==> src/rtl/atm_mem_pkg.sv <==
// atm_mem_pkg: shared types and constants for the ATM memory subsystem DOS sequencer.
package atm_mem_pkg;
  typedef enum logic [1:0] {IDLE, STALL, WAITM1} dos_st_t;
  localparam logic [7:0] DOS_ENTRY_PAGE = 8'h3D;
  localparam int DOS_CNT_W = 3;
endpackage

==> src/rtl/atm_m1_detect.sv <==
// atm_m1_detect: one-shot opcode-fetch strobe, re-armed once M1 release is seen on zneg.
module atm_m1_detect (
  input  logic fclk,
  input  logic arst_n,
  input  logic zpos,
  input  logic zneg,
  input  logic m1_n,
  input  logic mreq_n,
  input  logic rfsh_n,
  output logic fetch
);
  logic armed_q, armed_d;
  assign fetch = armed_q & zpos & ~m1_n & ~mreq_n & rfsh_n;
  always_comb armed_d = fetch ? 1'b0 : (zneg & m1_n) ? 1'b1 : armed_q;
  always_ff @(posedge fclk or negedge arst_n)
    if (!arst_n) armed_q <= 1'b1;
    else armed_q <= armed_d;
endmodule

==> src/rtl/atm_dos_ctrl.sv <==
// atm_dos_ctrl: TR-DOS page-in/page-out sequencer with Z80 clock stall.
// ATM_DOS_AUTOEXIT_EN enables automatic DOS exit on a fetch from a RAM window.
module atm_dos_ctrl
  import atm_mem_pkg::*;
#(
  parameter int STALL_CYC = 4
) (
  input  logic       fclk,
  input  logic       arst_n,
  input  logic       zpos,
  input  logic       zneg,
  input  logic [15:0] za,
  input  logic       m1_n,
  input  logic       mreq_n,
  input  logic       rfsh_n,
  input  logic       pager_off,
  input  logic       dos,
  input  logic [3:0] win_romnram,
  input  logic [3:0] win_dos_7ffd,
  input  logic       pent1m_ROM,
  output logic       dos_turn_on,
  output logic       dos_turn_off,
  output logic       zclk_stall,
  output logic       busy
);
  dos_st_t state_q, state_d;
  logic [DOS_CNT_W-1:0] cnt_q, cnt_d;
  logic on_q, on_d, off_q, off_d;
  logic fetch, entry_c, exit_c;
  logic unused_bits;
  atm_m1_detect u_m1 (
    .fclk(fclk), .arst_n(arst_n), .zpos(zpos), .zneg(zneg),
    .m1_n(m1_n), .mreq_n(mreq_n), .rfsh_n(rfsh_n), .fetch(fetch)
  );
  assign entry_c = !pager_off && !dos && za[15:8] == DOS_ENTRY_PAGE &&
                   win_romnram[0] && win_dos_7ffd[0] && pent1m_ROM;
`ifdef ATM_DOS_AUTOEXIT_EN
  assign exit_c = !pager_off && dos && !win_romnram[za[15:14]];
  assign unused_bits = ^{za[7:0], win_dos_7ffd[3:1]};
`else
  assign exit_c = 1'b0;
  assign unused_bits = ^{za[7:0], win_dos_7ffd[3:1], win_romnram[3:1]};
`endif
  always_comb begin
    state_d = state_q;
    cnt_d = cnt_q;
    on_d = 1'b0;
    off_d = 1'b0;
    case (state_q)
      IDLE:
        if (fetch && entry_c) begin
          state_d = STALL;
          on_d = 1'b1;
          cnt_d = DOS_CNT_W'(STALL_CYC - 1);
        end else off_d = fetch && exit_c;
      STALL:
        if (cnt_q == '0) state_d = WAITM1;
        else cnt_d = cnt_q - 1'b1;
      WAITM1: state_d = (zneg && m1_n) ? IDLE : WAITM1;
      default: state_d = IDLE;
    endcase
  end
  always_ff @(posedge fclk or negedge arst_n)
    if (!arst_n) begin
      state_q <= IDLE;
      cnt_q <= '0;
      on_q <= 1'b0;
      off_q <= 1'b0;
    end else begin
      state_q <= state_d;
      cnt_q <= cnt_d;
      on_q <= on_d;
      off_q <= off_d;
    end
  assign dos_turn_on = on_q;
  assign dos_turn_off = off_q;
  assign zclk_stall = state_q == STALL;
  assign busy = state_q != IDLE;
endmodule

==> config.mk <==
export PLATFORM = asap7
export DESIGN_NAME = atm_dos_ctrl
export DESIGN_NICKNAME = d
export VERILOG_FILES = /design/src/rtl/atm_mem_pkg.sv /design/src/rtl/atm_m1_detect.sv /design/src/rtl/atm_dos_ctrl.sv
export SDC_FILE = /design/constraint.sdc
export NUM_CORES = 1
export LEC_CHECK = 0
export ABC_AREA = 1
export BUFFER_PORTS_ARGS = -buffer_cell BUFx2_ASAP7_75t_R
export CAP_MARGIN = 15
export CORE_MARGIN = 1
export CORE_UTILIZATION = 30
export CORNER = BC
export CTS_CLUSTER_SIZE = 25
export DETAILED_ROUTE_END_ITERATION = 12
export PLACE_DENSITY = 0.62
export SLEW_MARGIN = 15
export SYNTH_ARGS = -nofsm -noshare
export SYNTH_HDL_FRONTEND = slang
export SYNTH_SLANG_ARGS = --single-unit
==> constraint.sdc <==
# times in ps, capacitances in fF
create_clock -name fclk -period 115 [get_ports fclk]
set_input_delay 5.75 -clock fclk [delete_from_list [all_inputs] [get_ports fclk]]
set_output_delay 5.75 -clock fclk [all_outputs]
set_load 1 [all_outputs]
==> out/qor.log, run 1 <==
INFO  final_layout   num_antenna_cells=0
INFO  cts            tritoncts=built
INFO  yosys          synth.cell_area=9.77um2
INFO  grt            grt_first_pass_wirelength=281um
INFO  routing        drtPass1Iterations=2
INFO  critical_path  setup.worst_path.class=reg2reg
INFO  final_layout   mostFrequentLayoutCell=BUFx2_ASAP7_75t_R
INFO  critical_path  setup.reg_to_reg.worst_slack=-24ps
INFO  final_layout   layout-drive-gt1-share=0.556
INFO  routing        post_drt_via_cell_ratio=4.28
INFO  placement      gp_routability_congestion=0.471
INFO  cts            clockBufferDepth=2
INFO  routing        drt-m2-wl=52um
INFO  critical_path  setup.worst_path.end_class=flop
INFO  grt            grt_remaining_overflow=0
INFO  yosys          count_of_warnings_emitted_by_yosys=1
INFO  critical_path  r2r.worst_path.cells=8
INFO  final_layout   mostFrequentLayoutCells=BUFx2_ASAP7_75t_R (27), INVx1_ASAP7_75t_R (13), BUFx3_ASAP7_75t_R (12)
INFO  sta            worst_pin_slew=26.3ps
INFO  routing        route.detailed.wl_per_inst=0.940um
INFO  cts            cts.sink_count=7
INFO  power          leakage_power=9.00nW
INFO  yosys          synth-seq-cells=7
INFO  final_layout   post-route-cell-area=14.3um2
INFO  run            maxCapViolations=0
INFO  floorplanning  floorplan.io_pins=38
INFO  min_path       holdCritPathClass=in2reg
INFO  sta            fin_crit_sh=1.21
INFO  power          fin_total_pwr=0.000194W
INFO  placement      post-dp-hpwl=150um
INFO  sta            setup_total_negative_slack=-109ps
INFO  power          power-per-cell-area=13,500nW/um2
INFO  sta            fmax=7.21GHz
INFO  yosys          yosysTopAreaCell=DFFASRHQNx1_ASAP7_75t_R
INFO  yosys          synth_cell_type_count=25
INFO  power          peakVddDrop=7770uV
INFO  grt            gr-usage-all-layers=0.0374
INFO  floorplanning  standard_cell_rows=20
INFO  floorplanning  chipWidth=7.71um
INFO  cts            cts.clk_slew.worst_paths=11ps
INFO  sta            period_minus_slack=139ps
INFO  run_status     violations=setup timing
INFO  floorplanning  floorplan.die_area=59.4um2
INFO  critical_path  regToRegStartpoint=u_m1.armed_q$_DFFE_PN1P_
INFO  cts            clk_latency=27ps
INFO  routing        vias=710
INFO  cts            cts_inserted_buffers=3
INFO  sta            clock_skew=1.38ps
INFO  floorplanning  initial_core_util=0.319
INFO  sta            slew_viol_final=0
INFO  sta            grt_setup_unrepaired=true
INFO  cts            cell_chosen_for_the_clock_root=BUFx2_ASAP7_75t_R
INFO  sta            final-hold-violation-count=0
INFO  grt            largest_net_degree_at_the_start_of_global_routing=8
INFO  yosys          yosysTopAreaCellShare=0.272
INFO  final_layout   nNetsFinal=161
INFO  routing        total_drc_errors_in_the_routed_layout=0
INFO  grt            first_global_vias=785
INFO  cts            cts-htree-levels=1
INFO  routing        wl_final=156um
INFO  routing        post_drt_antenna_nets=0
INFO  critical_path  crit_arrival=152ps
INFO  placement      port-buffer-count=22
INFO  routing        route.m3.wl=69um
INFO  critical_path  setup.worst_path.start=u_m1.armed_q$_DFFE_PN1P_
INFO  sta            finalWorstSetupSlack=-23.7ps
INFO  yosys          yosysSeqAreaShare=0.272
INFO  yosys          syn_area_per_cell=0.121um2
INFO  critical_path  worst_ep_required_time=128ps
INFO  yosys          ys_top_cells_by_area=DFFASRHQNx1_ASAP7_75t_R (27%), NAND2x2_ASAP7_75t_R (7.5%), INVx1_ASAP7_75t_R (6.7%)
INFO  run_status     run_status=finished with violations
INFO  sta            finalSetupViolCount=8
INFO  routing        dr.first_iter.drc_count=4
INFO  sta            holdWs=5.82ps
INFO  critical_path  startpoint_type=flop
INFO  critical_path  worstPathMaxFanout=2
INFO  final_layout   area.growth.synth_to_final=46.9%
INFO  floorplanning  floorplan.core_area=30.6um2
INFO  yosys          synthesis.instances=81
INFO  floorplanning  die_height=7.71um
INFO  critical_path  regToRegEndpoint=cnt_q[1]$_DFFE_PN0P_
INFO  placement      placed_area=13.4um2
INFO  routing        m4_wirelength=19um
INFO  sta            timing.max_slew.rel_slack=0.918
INFO  critical_path  timing.critical_path.to=cnt_q[1]$_DFFE_PN0P_
critical path, stage by stage (launching register included):
cell,delay [ps]
DFFASRHQNx1_ASAP7_75t_R,42
INVx2_ASAP7_75t_R,9
AND2x4_ASAP7_75t_R,16
INVx2_ASAP7_75t_R,5
NOR2x1_ASAP7_75t_R,10
NAND2x1_ASAP7_75t_R,9
NOR3x1_ASAP7_75t_R,14
NOR2x1_ASAP7_75t_R,10
AOI21x1_ASAP7_75t_R,9
area by class of cell:
class / instances / area, um2
Fill cell: 177 / 16.3
Multi-Input combinational cell: 50 / 5.89
Timing Repair Buffer: 36 / 2.87
Sequential cell: 7 / 2.65
Tap cell: 40 / 1.17
Inverter: 21 / 1.12
Tie cell: 8 / 0.350
Clock buffer: 4 / 0.292
per-layer routing:
| metal | vias to the layer above | part of all wire | global-route usage |
|---|---|---|---|
| M6 | 0 | 0 | 0 |
| M1 | 321 | - | - |
| M3 | 34 | 0.44 | 0.0692 |
| M5 | 0 | 0.090 | 0.0272 |
| M7 | - | 0 | 0 |
| M2 | 340 | 0.33 | 0.0660 |
| M4 | 15 | 0.12 | 0.0231 |
sequential cells by signal, indices dropped and copies added, names as in the netlist:
register      count
state_q           2
dos_turn_on       1
u_m1.armed_q      1
cnt_q             3
power breakdown:
part           internal [W]  leakage, nW  switching (W)   total, W
sequential        0.0000562        0.722    0.000000822  0.0000570
combinational     0.0000268         8.10      0.0000304  0.0000572
clock             0.0000458        0.174      0.0000338  0.0000796
total              0.000129         9.00      0.0000650   0.000194
metrics by stage:
stage | util | setup slack [ps] | cells
CTS | 0.469 | -24.0 | 166
global placement | 0.439 | -19.8 | 156
global route | 0.469 | -27.2 | 166
finish | 0.469 | -23.7 | 166
detailed placement | 0.439 | -22.4 | 156
floorplan | - | -17.3 | 87
worst min path at each step:
| stage | from | endpoint | slack (ps) | depth (start not counted) |
|---|---|---|---|---|
| 2_1_floorplan | arst_n | u_m1.armed_q$_DFFE_PN1P_ | -20 | 0 |
| 3_3_place_gp | arst_n | u_m1.armed_q$_DFFE_PN1P_ | 11 | 1 |
| 3_5_place_dp | arst_n | u_m1.armed_q$_DFFE_PN1P_ | 10 | 1 |
| 4_1_cts | zneg | u_m1.armed_q$_DFFE_PN1P_ | 6 | 3 |
| 5_1_grt | zneg | u_m1.armed_q$_DFFE_PN1P_ | 5 | 3 |
| 6_report | zneg | u_m1.armed_q$_DFFE_PN1P_ | 6 | 3 |
cell usage after synthesis (all sizes together):
cell type,instances
AOI21,1
AO32,1
OAI21,2
OR2,1
AND4,2
NAND3,4
NOR3,2
BUF,1
OA21,2
TIELO,1
INV,21
AND2,9
DFFASRHQN,7
NAND2,12
NOR2,11
TIEHI,1
OR4,1
AND3,2
timing repair:
action / 4_1_cts / 5_1_grt
resized for setup: 6 / 0
hold buffers: 3 / 0
setup buffers: 3 / 0
setup endpoints to repair: 7 / 8
pin swaps: 5 / 6
endpoints found under the hold margin: 7 / 0
logic make-up after synthesis:
family          synth area share
buf+inv                    0.116
flops                      0.272
other cells              0.00896
simple gates               0.534
compound gates            0.0687
No activity file was read; power rests on OpenSTA's default activity.
==> inputs of run 2 (changes only) <==
- CORE_UTILIZATION: 30 -> 42
- PLACE_DENSITY: 0.62 -> 0.8
==> run 2 against run 1 <==
The flow still finishes with violations (setup timing); worst hold slack improved by 0.57 ps; largest power group unchanged; die area fell by 22%; sequential cell count did not move; non-clock buffer count fell by 1; setup slack improved by 0.77 ps; global-route usage rose by 1.5 points; register-to-register slack barely moved; clock skew rose by 0.24 ps; combinational power rose by 1%.
==> out/qor.log, run 2 (synthesis gave the netlist of run 1 again) <==
INFO  critical_path  startpoint_type=flop
INFO  critical_path  setup.worst_path.start=u_m1.armed_q$_DFFE_PN1P_
INFO  routing        total_drc_errors_in_the_routed_layout=0
INFO  final_layout   area.sequential=2.65um2
INFO  cts            tritoncts=built
INFO  grt            routing_usage_on_m3=0.104
INFO  routing        post_drt_via_cell_ratio=4.53
INFO  floorplanning  floorplan.die_area=46.5um2
INFO  final_layout   area.growth.synth_to_final=45.4%
INFO  power          power-per-cell-area=13,700nW/um2
INFO  routing        dr.first_iter.drc_count=8
INFO  placement      gp_routability_congestion=0.470
INFO  routing        route.m3.wl=78um
INFO  critical_path  worstPathMaxFanout=2
INFO  sta            timing.max_slew.rel_slack=0.918
INFO  grt            first_global_vias=784
INFO  critical_path  crit_arrival=153ps
INFO  cts            cell_chosen_for_the_clock_root=BUFx2_ASAP7_75t_R
INFO  final_layout   mostFrequentLayoutCell=BUFx2_ASAP7_75t_R
INFO  critical_path  r2r.worst_path.cells=8
INFO  routing        route.detailed.wl_per_inst=1.03um
INFO  grt            grt_remaining_overflow=0
INFO  critical_path  regToRegEndpoint=cnt_q[1]$_DFFE_PN0P_
INFO  floorplanning  chipWidth=6.82um
INFO  critical_path  setup.reg_to_reg.worst_slack=-23ps
INFO  power          leakage_power=9.03nW
INFO  placement      port-buffer-count=22
INFO  routing        drt-m2-wl=54um
INFO  final_layout   largest_register_ffs=3
INFO  cts            clk_latency=27ps
INFO  cts            cts-htree-levels=1
INFO  critical_path  setup.worst_path.class=reg2reg
INFO  grt            grt_first_pass_wirelength=294um
INFO  sta            fin_crit_sh=1.20
INFO  sta            setup_total_negative_slack=-97.6ps
INFO  power          peakVddDrop=5080uV
INFO  cts            cts_inserted_buffers=3
INFO  grt            largest_net_degree_at_the_start_of_global_routing=8
INFO  final_layout   post-route-cell-area=14.2um2
INFO  final_layout   largest_register=cnt_q
INFO  floorplanning  floorplan.io_pins=38
INFO  critical_path  worst_ep_required_time=130ps
INFO  final_layout   layout-drive-gt1-share=0.560
INFO  critical_path  regToRegStartpoint=u_m1.armed_q$_DFFE_PN1P_
INFO  sta            fmax=7.25GHz
INFO  run            maxCapViolations=0
INFO  final_layout   fillerInstances=126
INFO  cts            clockBufferDepth=2
INFO  critical_path  setup.worst_path.end_class=flop
INFO  grt            use_m2=0.0929
INFO  cts            cts.sink_count=7
INFO  sta            period_minus_slack=138ps
INFO  sta            slew_viol_final=0
INFO  sta            final-hold-violation-count=0
INFO  floorplanning  floorplan.core_area=21.8um2
INFO  final_layout   mostFrequentLayoutCells=BUFx2_ASAP7_75t_R (27), INVx1_ASAP7_75t_R (13), BUFx3_ASAP7_75t_R (10)
INFO  final_layout   num_antenna_cells=0
INFO  sta            finalSetupViolCount=6
INFO  routing        vias=720
INFO  sta            clock_skew=1.62ps
INFO  final_layout   reg.largest.list=cnt_q: 3 flops, state_q: 2 flops
INFO  run_status     run_status=finished with violations
INFO  sta            holdWs=6.39ps
INFO  grt            use_m4=0.0229
INFO  sta            worst_pin_slew=26.3ps
INFO  power          fin_total_pwr=0.000195W
INFO  sta            finalWorstSetupSlack=-22.9ps
INFO  run_status     violations=setup timing
INFO  min_path       holdCritPathClass=in2reg
INFO  floorplanning  standard_cell_rows=17
INFO  final_layout   multi_input_comb_area=5.95um2
INFO  sta            grt_setup_unrepaired=true
INFO  placement      dpl_worst_slack=-22.9ps
INFO  cts            cts.clk_slew.worst_paths=12ps
INFO  placement      post-dp-hpwl=154um
INFO  routing        wl_final=164um
INFO  grt            gr-usage-all-layers=0.0522
INFO  critical_path  timing.critical_path.to=cnt_q[1]$_DFFE_PN0P_
INFO  routing        drtPass1Iterations=2
INFO  floorplanning  initial_core_util=0.448
INFO  routing        m4_wirelength=16um
INFO  floorplanning  die_height=6.82um
INFO  grt            top_usage_layer=M3
INFO  final_layout   nNetsFinal=160
INFO  min_path       timing.hold.worst_path_depth=3
INFO  routing        post_drt_antenna_nets=0
INFO  placement      placed_area=13.3um2
## run 2: cell types whose count changed in the layout (fill, tap and decap cells not counted), sizes merged
cell	previous run	this run
BUF	40	39
## run 2: worst min-delay path by stage
stage                     startpoint                  endpoint  slack (ps)
after floorplan               arst_n  u_m1.armed_q$_DFFE_PN1P_         -20
after CTS                       zneg  u_m1.armed_q$_DFFE_PN1P_           6
after global placement        arst_n  u_m1.armed_q$_DFFE_PN1P_          10
after global routing            zneg  u_m1.armed_q$_DFFE_PN1P_           6
after detailed placement      arst_n  u_m1.armed_q$_DFFE_PN1P_          11
final                           zneg  u_m1.armed_q$_DFFE_PN1P_           6
## run 2: metal layers
layer | up-vias | part of all wire
M7 | - | 0
M6 | 0 | 0
M5 | 0 | 0.091
M4 | 11 | 0.098
M3 | 36 | 0.48
M2 | 354 | 0.33
M1 | 319 | -
## run 2: timing repair
action / CTS / global route
gates resized for setup: 5 / 3
hold endpoints to repair: 7 / 0
endpoints found under the setup margin: 6 / 8
setup buffers: 2 / 0
pin swaps: 1 / 3
hold buffers: 3 / 0
## run 2: final cells by class
cell class,instances,area share
multi-input cells,50,0.419
repair buffers,35,0.200
flip-flops and latches,7,0.187
inverters,21,0.0791
well taps,34,0.0698
tie cells,8,0.0246
clock buffers,4,0.0205
## run 2: through the flow
stage                     std cells  utilization
after floorplan                  87            -
after global placement          150        0.608
after detailed placement        150        0.608
after CTS                       159        0.645
after global routing            159        0.651
final                           159        0.651
## run 2: critical path: stages, from the launching register on
cell	delay, ps
DFFASRHQNx1_ASAP7_75t_R	43
INVx2_ASAP7_75t_R	9
AND2x4_ASAP7_75t_R	16
INVx2_ASAP7_75t_R	5
NOR2x1_ASAP7_75t_R	10
NAND2x1_ASAP7_75t_R	9
NOR3x1_ASAP7_75t_R	13
NOR2x1_ASAP7_75t_R	11
AOI21x1_ASAP7_75t_R	9
## run 2: report_power, final
group          internal [W]  switching, W  leakage (nW)
combinational     0.0000269     0.0000310          8.14
clock             0.0000458     0.0000341         0.174
sequential        0.0000562   0.000000890         0.722
total              0.000129     0.0000660          9.03
